File: src/rtl/mips32_pkg.sv
// Shared MIPS32 definitions: memory geometry and arbiter port-select encoding.
package mips32_pkg;

   localparam int MIPS_ADDR_W = 10;
   localparam int MIPS_DATA_W = 32;

   typedef enum logic [1:0] {
      PORT_NONE = 2'd0,
      PORT_IF   = 2'd1,
      PORT_D    = 2'd2
   } port_sel_e;

endpackage

File: src/rtl/mips32_mem_arbiter_if.sv
// Bus bundle between the pipeline (fetch + data requesters), the arbiter and memory.
// master: pipeline/memory side, slave: arbiter side.
interface mips32_mem_arbiter_if
   import mips32_pkg::*;
#(
   parameter int ADDR_W = MIPS_ADDR_W,
   parameter int DATA_W = MIPS_DATA_W
);
   logic              if_req;
   logic [ADDR_W-1:0] if_addr;
   logic              if_flush;
   logic              if_gnt;
   logic              if_rvalid;
   logic [DATA_W-1:0] if_rdata;
   logic              d_req;
   logic              d_we;
   logic [ADDR_W-1:0] d_addr;
   logic [DATA_W-1:0] d_wdata;
   logic              d_gnt;
   logic              d_rvalid;
   logic [DATA_W-1:0] d_rdata;
   logic              halt;
   logic              mem_en;
   logic              mem_we;
   logic [ADDR_W-1:0] mem_addr;
   logic [DATA_W-1:0] mem_wdata;
   logic [DATA_W-1:0] mem_rdata;

   modport master (
      output if_req, if_addr, if_flush, d_req, d_we, d_addr, d_wdata, halt, mem_rdata,
      input  if_gnt, if_rvalid, if_rdata, d_gnt, d_rvalid, d_rdata,
             mem_en, mem_we, mem_addr, mem_wdata
   );

   modport slave (
      input  if_req, if_addr, if_flush, d_req, d_we, d_addr, d_wdata, halt, mem_rdata,
      output if_gnt, if_rvalid, if_rdata, d_gnt, d_rvalid, d_rdata,
             mem_en, mem_we, mem_addr, mem_wdata
   );
endinterface

File: src/rtl/mips32_mem_arbiter.sv
// Single-port memory arbiter between instruction fetch and MEM-stage loads/stores.
// Data wins contention until it has won STARVE_LIMIT contended cycles in a row,
// then fetch is forced through. Read data returns one cycle after the grant.
module mips32_mem_arbiter
   import mips32_pkg::*;
#(
   parameter int ADDR_W       = MIPS_ADDR_W,
   parameter int DATA_W       = MIPS_DATA_W,
   parameter int STARVE_LIMIT = 4
) (
   input  logic                 clk,
   input  logic                 rst_n,
   mips32_mem_arbiter_if.slave  bus
);

   localparam logic [3:0] LIMIT = 4'(STARVE_LIMIT);

   logic [3:0] streak_q, streak_d;
   logic       pend_if_q, pend_if_d;
   logic       pend_d_q, pend_d_d;
   logic       flushed_q, flushed_d;
   logic       if_elig, d_elig, contend;
   port_sel_e  sel;

   // Grant selection; nothing is granted while reset is held.
   always_comb begin
      if_elig = bus.if_req & ~bus.halt & ~bus.if_flush;
      d_elig  = bus.d_req;
      contend = if_elig & d_elig;
      sel     = PORT_NONE;
      if (!rst_n)        sel = PORT_NONE;
      else if (contend)  sel = (streak_q == LIMIT) ? PORT_IF : PORT_D;
      else if (if_elig)  sel = PORT_IF;
      else if (d_elig)   sel = PORT_D;
   end

   assign bus.if_gnt    = (sel == PORT_IF);
   assign bus.d_gnt     = (sel == PORT_D);
   assign bus.mem_en    = bus.if_gnt | bus.d_gnt;
   assign bus.mem_we    = bus.d_gnt & bus.d_we;
   assign bus.mem_addr  = bus.if_gnt ? bus.if_addr :
                          bus.d_gnt  ? bus.d_addr  : '0;
   assign bus.mem_wdata = bus.mem_we ? bus.d_wdata : '0;

   // A fetch response is dropped if a flush arrives in its grant or response cycle;
   // responses in flight while reset is asserted are discarded.
   assign bus.if_rvalid = pend_if_q & ~(flushed_q | bus.if_flush) & rst_n;
   assign bus.d_rvalid  = pend_d_q & rst_n;
   assign bus.if_rdata  = bus.if_rvalid ? bus.mem_rdata : '0;
   assign bus.d_rdata   = bus.d_rvalid  ? bus.mem_rdata : '0;

   // Next-state for the fairness streak and the response tracker.
   always_comb begin
      streak_d = streak_q;
      if (!if_elig || bus.if_gnt)
         streak_d = '0;
      else if (contend && bus.d_gnt && streak_q != LIMIT)
         streak_d = streak_q + 4'd1;
      pend_if_d = bus.if_gnt;
      pend_d_d  = bus.d_gnt & ~bus.d_we;
      flushed_d = bus.if_gnt & bus.if_flush;
   end

   // State registers with synchronous active-low reset.
   always_ff @(posedge clk) begin
      if (!rst_n) begin
         streak_q  <= '0;
         pend_if_q <= 1'b0;
         pend_d_q  <= 1'b0;
         flushed_q <= 1'b0;
      end else begin
         streak_q  <= streak_d;
         pend_if_q <= pend_if_d;
         pend_d_q  <= pend_d_d;
         flushed_q <= flushed_d;
      end
   end

endmodule

File: src/flat_wrapper.sv
// flat-port wrapper written by rule: the top's interface ports become plain ports
module mips32_mem_arbiter_flat import mips32_pkg::*;
#(
   parameter int ADDR_W       = MIPS_ADDR_W,
   parameter int DATA_W       = MIPS_DATA_W,
   parameter int STARVE_LIMIT = 4
)
  (clk, rst_n, bus_if_req, bus_if_addr, bus_if_flush, bus_d_req, bus_d_we, bus_d_addr, bus_d_wdata, bus_halt, bus_mem_rdata, bus_if_gnt, bus_if_rvalid, bus_if_rdata, bus_d_gnt, bus_d_rvalid, bus_d_rdata, bus_mem_en, bus_mem_we, bus_mem_addr, bus_mem_wdata);
  mips32_mem_arbiter_if #(.ADDR_W(ADDR_W), .DATA_W(DATA_W)) bus_i ();
  input  logic clk;
  input  logic rst_n;
  input wire logic [$bits(bus_i.if_req)-1:0] bus_if_req;
  input wire logic [$bits(bus_i.if_addr)-1:0] bus_if_addr;
  input wire logic [$bits(bus_i.if_flush)-1:0] bus_if_flush;
  input wire logic [$bits(bus_i.d_req)-1:0] bus_d_req;
  input wire logic [$bits(bus_i.d_we)-1:0] bus_d_we;
  input wire logic [$bits(bus_i.d_addr)-1:0] bus_d_addr;
  input wire logic [$bits(bus_i.d_wdata)-1:0] bus_d_wdata;
  input wire logic [$bits(bus_i.halt)-1:0] bus_halt;
  input wire logic [$bits(bus_i.mem_rdata)-1:0] bus_mem_rdata;
  output wire logic [$bits(bus_i.if_gnt)-1:0] bus_if_gnt;
  output wire logic [$bits(bus_i.if_rvalid)-1:0] bus_if_rvalid;
  output wire logic [$bits(bus_i.if_rdata)-1:0] bus_if_rdata;
  output wire logic [$bits(bus_i.d_gnt)-1:0] bus_d_gnt;
  output wire logic [$bits(bus_i.d_rvalid)-1:0] bus_d_rvalid;
  output wire logic [$bits(bus_i.d_rdata)-1:0] bus_d_rdata;
  output wire logic [$bits(bus_i.mem_en)-1:0] bus_mem_en;
  output wire logic [$bits(bus_i.mem_we)-1:0] bus_mem_we;
  output wire logic [$bits(bus_i.mem_addr)-1:0] bus_mem_addr;
  output wire logic [$bits(bus_i.mem_wdata)-1:0] bus_mem_wdata;
  assign bus_i.if_req = bus_if_req;
  assign bus_i.if_addr = bus_if_addr;
  assign bus_i.if_flush = bus_if_flush;
  assign bus_i.d_req = bus_d_req;
  assign bus_i.d_we = bus_d_we;
  assign bus_i.d_addr = bus_d_addr;
  assign bus_i.d_wdata = bus_d_wdata;
  assign bus_i.halt = bus_halt;
  assign bus_i.mem_rdata = bus_mem_rdata;
  assign bus_if_gnt = bus_i.if_gnt;
  assign bus_if_rvalid = bus_i.if_rvalid;
  assign bus_if_rdata = bus_i.if_rdata;
  assign bus_d_gnt = bus_i.d_gnt;
  assign bus_d_rvalid = bus_i.d_rvalid;
  assign bus_d_rdata = bus_i.d_rdata;
  assign bus_mem_en = bus_i.mem_en;
  assign bus_mem_we = bus_i.mem_we;
  assign bus_mem_addr = bus_i.mem_addr;
  assign bus_mem_wdata = bus_i.mem_wdata;
  mips32_mem_arbiter #(.ADDR_W(ADDR_W), .DATA_W(DATA_W), .STARVE_LIMIT(STARVE_LIMIT)) u_core (.clk(clk), .rst_n(rst_n), .bus(bus_i));
endmodule
File: config.mk
export PLATFORM = asap7
export DESIGN_NAME = mips32_mem_arbiter_flat
export DESIGN_NICKNAME = d
export VERILOG_FILES = /design/src/rtl/mips32_pkg.sv /design/src/rtl/mips32_mem_arbiter_if.sv /design/src/rtl/mips32_mem_arbiter.sv /design/src/flat_wrapper.sv
export SDC_FILE = /design/constraint.sdc
export NUM_CORES = 1
export LEC_CHECK = 0
export ABC_AREA = 1
export BUFFER_PORTS_ARGS = -buffer_cell BUFx2_ASAP7_75t_R
export CORE_MARGIN = 1.2
export CORE_UTILIZATION = 39
export CORNER = BC
export DETAILED_ROUTE_END_ITERATION = 12
export GPL_TIMING_DRIVEN = 0
export HOLD_SLACK_MARGIN = 5.0
export PLACE_DENSITY = 0.89
export SLEW_MARGIN = 20
export SYNTH_ARGS = -nofsm -noshare
export SYNTH_HDL_FRONTEND = slang
export SYNTH_SLANG_ARGS = --single-unit
export TNS_END_PERCENT = 50
File: constraint.sdc
# times in ps, capacitances in fF
create_clock -name clk -period 375 [get_ports clk]
set_clock_uncertainty 15 [all_clocks]
set_input_delay 0 -clock clk [delete_from_list [all_inputs] [get_ports clk]]
set_output_delay 0 -clock clk [all_outputs]
set_load 5 [all_outputs]
==> impl_metrics.csv, run 1 <==
group,metric,value,unit
synthesis,netlist_instances,217,
synthesis,netlist_area,21.5,um^2
synthesis,yosysSeqAreaShare,8.14,%
setup_path,critical_path.max_stage_delay,43,ps
global_route,grt_pass1_wl,1.24,mm
sta,period_share,60.0,%
die,die_h,9.83,um
final_layout,nNetsFinal,521,
sta,tightest_slew,48.3,ps
placement,dpl_cell_area,37.7,um^2
routing,drcViolationCount,0,
synthesis,avgSynthCellArea,0.0991,um^2
clocking,postCtsSetupRepairBufs,0,
power_and_ir_drop,leakage,25.7,nW
die,die_w,9.83,um
clocking,cts.sinks,6,
clocking,cts_max_level,1,
final_layout,area_growth,78.6,%
power_and_ir_drop,vdd_ir_drop_max,0.842,mV
outcome,status,"finished, final reports clean",
die,coreArea,51.6,um^2
synthesis,ys_ff_latch,6,
clocking,clk_latency,26,ps
sta,slew_headroom,84.9,%
placement,place_ws,180,ps
routing,drt-initial-drc-count,10,
flow_run,max-cap-violations,0,
setup_path,cp.arrival,210,ps
synthesis,yosys_warnings,1,
placement,io_buffers,201,
global_route,grt_pass1_vias,2600,
routing,vias,2560,
die,rows,26,
clocking,cts_resized,0,
sta,min_period,225,ps
final_layout,diodes,0,
routing,drt_wl_total,794,um
setup_path,worstPathRequired,360,ps
die,num_io_pins,203,
setup_path,cp_num_buf_inv,2,
routing,wl_per_cell,1.65,um
sta,tns,0,ps
final_layout,drive_gt1_share,68.5,%
power_and_ir_drop,power_density,3330,nW/um^2
setup_path,cp-end-kind,"output port",
sta,fin_ws,150,ps
final_layout,final_cell_area,38.4,um^2
synthesis,ys_types,19,
sta,final-setup-viol-count,0,
clocking,tritoncts,"done",
clocking,path_clk_slew,9,ps
setup_path,worstSetupStartpointType,"register",
setup_path,path_cells,"NAND2x1 > NOR2x1 > AOI21x1 > NAND2x2 > BUFx12f > NOR2x2 > BUFx2",
sta,fmaxAchievable,4440,MHz
die,die_area,96.5,um^2
setup_path,cp_slowest_cell,"DFFHQNx1",
routing,antenna_left,0,
min_path,min_path_type,"in2reg",
global_route,track_usage,9.75,%
sta,hold_viol_final,0,
routing,firstDrtPassIters,4,
clocking,cts-root-buf,"BUFx2",
setup_path,crit_family,"simple AND/OR/NAND/NOR gates",
sta,slew_violations,0,
final_layout,layout_common_cells,"BUFx2, INVx1, AND3x1",
placement,hpwl,740,um
clocking,cts_buffer_depth,2,
setup_path,r2r_slack,205,ps
setup_path,cp_max_fo,10,
setup_path,criticalPathCategory,"reg2out",
sta,rsz0062_at_grt,"false",
placement,place_congestion,0.595,
global_route,grt_max_degree,11,
clocking,cts_buffers,3,
die,start_util,41.7,%
final_layout,final_common_cell,"BUFx2",
global_route,globalRouteOverflowTotal,0,
routing,vias_per_cell,5.33,
synthesis,postSynthNetCount,308,
-- layout make-up --
cell class | count | area (um^2)
Buffer | 16 | 1.78
Clock buffer | 3 | 0.219
Fill cell | 290 | 13.2
Inverter | 44 | 1.94
Multi-Input combinational cell | 151 | 16.0
Sequential cell | 6 | 1.75
Tap cell | 52 | 1.52
Timing Repair Buffer | 208 | 15.2
-- through the flow --
step / utilization, % / std cells / hold WS, ps / power (mW)
floorplan: - / 217 / -9.41 / 0.0722
global placement: 73.1 / 470 / 6.68 / 0.108
detailed placement: 73.1 / 470 / 6.79 / 0.109
CTS: 74.5 / 480 / 9.44 / 0.129
global route: 74.5 / 480 / 12.8 / 0.133
finish: 74.5 / 480 / 9.46 / 0.128
-- logic make-up after synthesis --
| family | Yosys count | synth area share, % |
|---|---|---|
| xor gates and xnor gates | 2 | 1.49 |
| and+or+nand+nor | 146 | 71.6 |
| buffers and inverters | 60 | 17.3 |
| AOI/OAI and AO/OA | 3 | 1.49 |
| DFF | 6 | 8.14 |
-- where the power goes --
group          leakage, nW  internal [mW]  switching (mW)  total, mW
sequential           0.987         0.0247        0.000201     0.0249
clock                0.130         0.0106         0.00797     0.0186
combinational         24.6         0.0362          0.0484     0.0846
-- worst min-delay path: stages --
cell	delay, ps
BUFx2	12
NAND2x1	9
NOR3x1	15
NAND2x1	17
NOR2x1	8
-- cell usage after synthesis --
library cell / count / area [um^2]
INVx1: 43 / 1.88
AND3x1: 34 / 2.97
AND2x2: 33 / 2.89
NOR2x2: 29 / 4.23
NAND2x1: 28 / 2.45
BUFx2: 10 / 0.729
NAND3x1: 10 / 1.60
NOR2x1: 9 / 0.787
DFFHQNx1: 6 / 1.75
BUFx12f: 3 / 0.787
BUFx3: 3 / 0.262
NOR3x1: 2 / 0.321
AO21x1: 1 / 0.0875
AOI21x1: 1 / 0.117
INVx2: 1 / 0.0583
NAND2x2: 1 / 0.146
OAI21x1: 1 / 0.117
XNOR2x2: 1 / 0.160
XOR2x2: 1 / 0.160
-- worst paths after layout --
kind                      start  cells past startpoint                  to
max          u_core.streak_q[0]                      7    bus_mem_wdata[4]
min                  bus_if_req                      5  u_core.streak_q[1]
max reg2reg  u_core.streak_q[0]                      5     u_core.pend_d_q
min reg2reg  u_core.streak_q[0]                      1  u_core.streak_q[0]
-- state kept, by name, indices dropped and copies added (netlist names) --
signal,cells
u_core.pend_d_q,1
u_core.pend_if_q,1
u_core.streak_q,4
-- per-layer routing --
metal,vias up,GRT usage (%),wire [um]
M2,1143,17.1,246
M1,1062,-,-
M7,-,0,0
M5,0,5.66,88
M6,0,0,0
M4,114,6.12,115
M3,241,19.1,344
-- what timing repair did --
action | CTS | global route
setup endpoints to repair | 0 | 0
hold endpoints to repair | 6 | 0
hold buffers | 7 | 0
(Power assumes the default switching activity.)
==> run 2: changes to the inputs <==
- CORE_UTILIZATION: 39 -> 36
- PLACE_DENSITY: 0.89 -> 0.83
- clock period: 375 -> 210 ps (I/O delays scaled with it)
==> run 2 against run 1 <==
Combinational power up 100%. Worst hold slack better by 1.5 ps. Wire length up 9.3%. Clock power up 78%. Sequential share of layout area down 0.44 points. Via count up 4.5%. Die area up 6.3%. Sequential power up 78%. Cell area up 11%. Flip-flop and latch count unchanged. Global-route usage down 0.47 points. Highest routed layer unchanged.
==> impl_metrics.csv, run 2 (synthesis gave the netlist of run 1 again) <==
group,metric,value,unit
outcome,status,"finished, final reports clean",
clocking,cts_buffers,3,
clocking,cts_max_level,1,
sta,period_share,99.1,%
final_layout,nNetsFinal,536,
sta,final-setup-viol-count,0,
global_route,globalRouteOverflowTotal,0,
setup_path,cp.arrival,193,ps
placement,place_congestion,0.572,
setup_path,cp_slowest_cell,"DFFHQNx1",
clocking,tritoncts,"done",
power_and_ir_drop,leakage,32.0,nW
die,start_util,37.1,%
routing,antenna_left,0,
sta,tightest_slew,41.9,ps
die,die_area,103,um^2
min_path,min_path_type,"in2reg",
final_layout,area_growth,97.8,%
routing,firstDrtPassIters,2,
sta,slew_headroom,86.9,%
sta,fin_ws,1.91,ps
clocking,cts.sinks,6,
die,coreArea,58.0,um^2
setup_path,worstSetupStartpointType,"register",
final_layout,final_common_cell,"BUFx2",
placement,dp_cells,474,
sta,rsz0062_at_grt,"true",
clocking,path_clk_slew,9,ps
final_layout,layout_common_cells,"BUFx2, INVx1, AND3x1",
setup_path,criticalPathCategory,"reg2out",
setup_path,critical_path.max_stage_delay,39,ps
final_layout,regMostFlops,"u_core.streak_q",
setup_path,path_cells,"INVx1 > NAND2x1 > NOR2x1 > AOI21x1 > NAND2x2 > BUFx4 > NOR2x2 > BUFx2",
die,rows,28,
final_layout,multi_input_area,16.1,um^2
clocking,cts-root-buf,"BUFx2",
placement,place_ws,13.5,ps
sta,hold_viol_final,0,
global_route,track_usage,9.28,%
setup_path,worstPathRequired,195,ps
setup_path,cp-end-kind,"output port",
final_layout,final_cells,499,
global_route,grt_max_degree,11,
routing,drcViolationCount,0,
routing,drt-initial-drc-count,25,
clocking,clk_latency,26,ps
power_and_ir_drop,power_density,5860,nW/um^2
power_and_ir_drop,vdd_ir_drop_max,1.49,mV
final_layout,seqCellArea,1.75,um^2
placement,io_buffers,201,
flow_run,max-cap-violations,0,
setup_path,cp_max_fo,5,
setup_path,r2r_slack,40,ps
sta,min_period,208,ps
final_layout,n_fill_cell,297,
sta,whs,10.9,ps
sta,fmaxAchievable,4810,MHz
final_layout,drive_gt1_share,69.8,%
sta,slew_violations,0,
final_layout,diodes,0,
routing,vias,2675,
die,num_io_pins,203,
final_layout,largest_reg_flops,4,
routing,wl_per_cell,1.74,um
global_route,grt_pass1_vias,2632,
final_layout,reg_top3,"u_core.streak_q x4, u_core.pend_d_q x1, u_core.pend_if_q x1",
global_route,grt_pass1_wl,1.23,mm
die,die_w,10.1,um
clocking,cts_buffer_depth,2,
routing,vias_per_cell,5.36,
placement,hpwl,712,um
die,die_h,10.1,um
routing,drt_wl_total,868,um
==> run 2: changes by cell type in the layout (fill, tap and decap cells not counted) <==
cell,delta
BUFx3,+19
NOR2x1,-1
BUFx6f,+30
BUFx12f,+2
NOR2x2,+1
BUFx4,+1
BUFx2,-37
==> run 2: power by group <==
part / switching (mW) / total [mW] / internal (mW)
combinational: 0.0910 / 0.172 / 0.0807
sequential: 0.000322 / 0.0444 / 0.0440
clock: 0.0143 / 0.0332 / 0.0189
==> run 2: through the flow <==
step | util (%) | power [mW] | setup TNS (ps) | area [um^2]
6_report | 73.4 | 0.249 | 0 | 42.5
3_3_place_gp | 65.2 | 0.193 | 0 | 37.8
5_1_grt | 73.4 | 0.259 | -176 | 42.5
4_1_cts | 69.0 | 0.236 | -0.718 | 40.0
3_5_place_dp | 65.2 | 0.194 | 0 | 37.8
2_1_floorplan | - | 0.129 | 0 | 21.5
==> run 2: worst paths after layout <==
kind                           start                  to  cells past startpoint
setup / recovery  u_core.streak_q[2]    bus_mem_wdata[8]                      8
hold / removal            bus_if_req  u_core.streak_q[2]                      5
setup reg to reg  u_core.streak_q[2]     u_core.pend_d_q                      7
hold reg to reg   u_core.streak_q[0]  u_core.streak_q[0]                      2
==> run 2: timing repair <==
action / 4_1_cts / 5_1_grt
endpoints found under the setup margin: 38 / 43
resized for setup: 29 / 71
hold buffers: 7 / 0
hold endpoints to repair: 6 / 0
gates cloned: 1 / 2
pin swaps: 3 / 5
setup buffers: 8 / 5
==> run 2: metal layers <==
metal	part of all wire, %	routed length (um)	global-route usage, %
M2	29	255	16.7
M5	10	87	5.74
M3	45	391	17.7
M4	15	132	5.48
M6	0	0	0
M7	0	0	0
==> run 2: final cells by class <==
class,count,area share (%)
buffer,15,4.01
clock buffer,3,0.514
inverter,44,4.56
multi-input combinational,151,37.8
sequential,6,4.11
tap,56,3.84
timing repair buffer,224,45.1
==> run 2: critical path, delay by kind of cell, from the launching register on <==
family	cells	cell delay (ps)
and+or+nand+nor	4	46
AOI/OAI and AO/OA	1	18
buffers and inverters	3	61
DFF	1	39
==> run 3: changes to the inputs <==
- REMOVE_ABC_BUFFERS: unset -> 1
==> run 3 against run 2 <==
Worst hold slack worse by 4.2 ps. Setup slack worse by 0.63 ps. Global-route usage decreased by 0.078 points. Sequential power about the same. Sequential share of layout area grew 0.34 points. Highest routed layer unchanged. Combinational power is 9% lower. Via count fell by 4.2%. Clock power is 3% higher.
==> impl_metrics.csv, run 3 (synthesis gave the netlist of run 1 again) <==
group,metric,value,unit
outcome,status,"finished, final reports clean",
sta,rsz0062_at_grt,"true",
final_layout,seqCellArea,1.75,um^2
die,die_area,103,um^2
final_layout,diodes,0,
power_and_ir_drop,leakage,27.0,nW
placement,place_congestion,0.550,
routing,wl_m3,323,um
die,start_util,37.1,%
global_route,grt_max_degree,37,
final_layout,drive_gt1_share,69.4,%
routing,dr_wl_m4,229,um
routing,vias,2562,
placement,dpl_cell_area,36.1,um^2
global_route,globalRouteOverflowTotal,0,
clocking,cts_buffer_depth,2,
power_and_ir_drop,power_density,5990,nW/um^2
sta,final-setup-viol-count,0,
flow_run,max-cap-violations,0,
placement,hpwl,702,um
global_route,grt_pass1_vias,2463,
die,die_w,10.1,um
sta,fmaxAchievable,4790,MHz
routing,drt_wl_total,859,um
global_route,track_usage,9.20,%
final_layout,area_growth,82.8,%
clocking,path_clk_slew,9,ps
clocking,cts-root-buf,"BUFx2",
clocking,cts_max_level,1,
routing,firstDrtPassIters,2,
die,rows,28,
placement,io_buffers,202,
routing,drcViolationCount,0,
final_layout,nNetsFinal,518,
min_path,min_path_type,"in2reg",
setup_path,worstSetupStartpointType,"register",
final_layout,final_cell_area,39.3,um^2
die,coreArea,58.0,um^2
setup_path,cp-end-kind,"output port",
clocking,cts.sinks,6,
routing,drt-initial-drc-count,88,
sta,slew_violations,0,
final_layout,multi_input_area,16.4,um^2
setup_path,criticalPathCategory,"reg2out",
global_route,grt_pass1_wl,1.21,mm
sta,slew_headroom,69.3,%
routing,antenna_left,0,
sta,period_share,99.4,%
sta,tns,0,ps
routing,vias_per_cell,5.33,
final_layout,final_common_cell,"BUFx2",
setup_path,cp_max_fo,5,
final_layout,reg_top3,"u_core.streak_q x4, u_core.pend_d_q x1, u_core.pend_if_q x1",
clocking,cts_buffers,3,
die,die_h,10.1,um
final_layout,largest_reg_flops,4,
setup_path,worstPathRequired,195,ps
final_layout,regMostFlops,"u_core.streak_q",
clocking,tritoncts,"done",
clocking,clk_latency,26,ps
sta,hold_viol_final,0,
routing,drt-m2-wl,269,um
setup_path,cp.arrival,194,ps
power_and_ir_drop,vdd_ir_drop_max,1.60,mV
sta,min_period,209,ps
final_layout,n_fill_cell,320,
final_layout,layout_common_cells,"BUFx2, INVx1, AND2x2, AND3x1, NOR2x2",
die,num_io_pins,203,
routing,wl_per_cell,1.79,um
sta,tightest_slew,98.3,ps
==> run 3: path summary, 6_finish.rpt <==
check                                   startpoint                 end  slack [ps]  cells past startpoint
worst max-delay path            u_core.streak_q[2]    bus_mem_wdata[6]           1                      9
worst min-delay path                      bus_halt  u_core.streak_q[0]           7                      3
worst max register to register  u_core.streak_q[0]  u_core.streak_q[1]          39                      7
worst min register to register  u_core.streak_q[0]  u_core.streak_q[0]          31                      1
==> run 3: where the power goes <==
group / switching, mW / internal (mW) / leakage [nW]
Sequential: 0.000478 / 0.0440 / 0.987
Clock: 0.0152 / 0.0190 / 0.130
Combinational: 0.0893 / 0.0675 / 25.9
==> run 3: critical path: stages (launching register included) <==
cell and delay [ps]:
DFFHQNx1 38, INVx1 12, NAND2x1 14, NOR2x1 12
AOI21x1 11, BUFx6f 16, NAND2x2 9, BUFx4f 21
NOR2x2 8, BUFx2 20
==> run 3: through the flow <==
| step | hold slack, ps | std cells | worst slack (ps) | total power [mW] | util [%] |
|---|---|---|---|---|---|
| floorplan | -9.41 | 201 | -92.3 | 0.120 | - |
| global placement | 6.29 | 459 | -91.2 | 0.190 | 62.2 |
| detailed placement | 6.56 | 459 | -95.0 | 0.191 | 62.2 |
| CTS | 7.66 | 477 | 0.942 | 0.230 | 65.6 |
| global route | 6.92 | 481 | -4.54 | 0.243 | 67.8 |
| finish | 6.79 | 481 | 1.28 | 0.235 | 67.8 |
==> run 3: metal layers <==
layer | part of all wire [%] | global-route usage, %
M2 | 31 | 17.3
M3 | 38 | 15.7
M4 | 27 | 10.1
M5 | 4.1 | 2.56
M6 | 0 | 0
M7 | 0 | 0
==> run 3: area by class of cell <==
cell class | instances | share of cell area, %
Multi-Input combinational cell | 152 | 41.8
Inverter | 44 | 4.97
Sequential cell | 6 | 4.45
Tap cell | 56 | 4.15
Clock buffer | 3 | 0.556
Timing Repair Buffer | 220 | 44.0
==> run 3: repair_timing <==
action	in CTS	in global routing
gates resized for setup	3	36
endpoints found under the setup margin	61	76
hold buffers	4	0
setup buffers	10	4
cloned	1	0
endpoints found under the hold margin	2	0
pin swaps	5	4
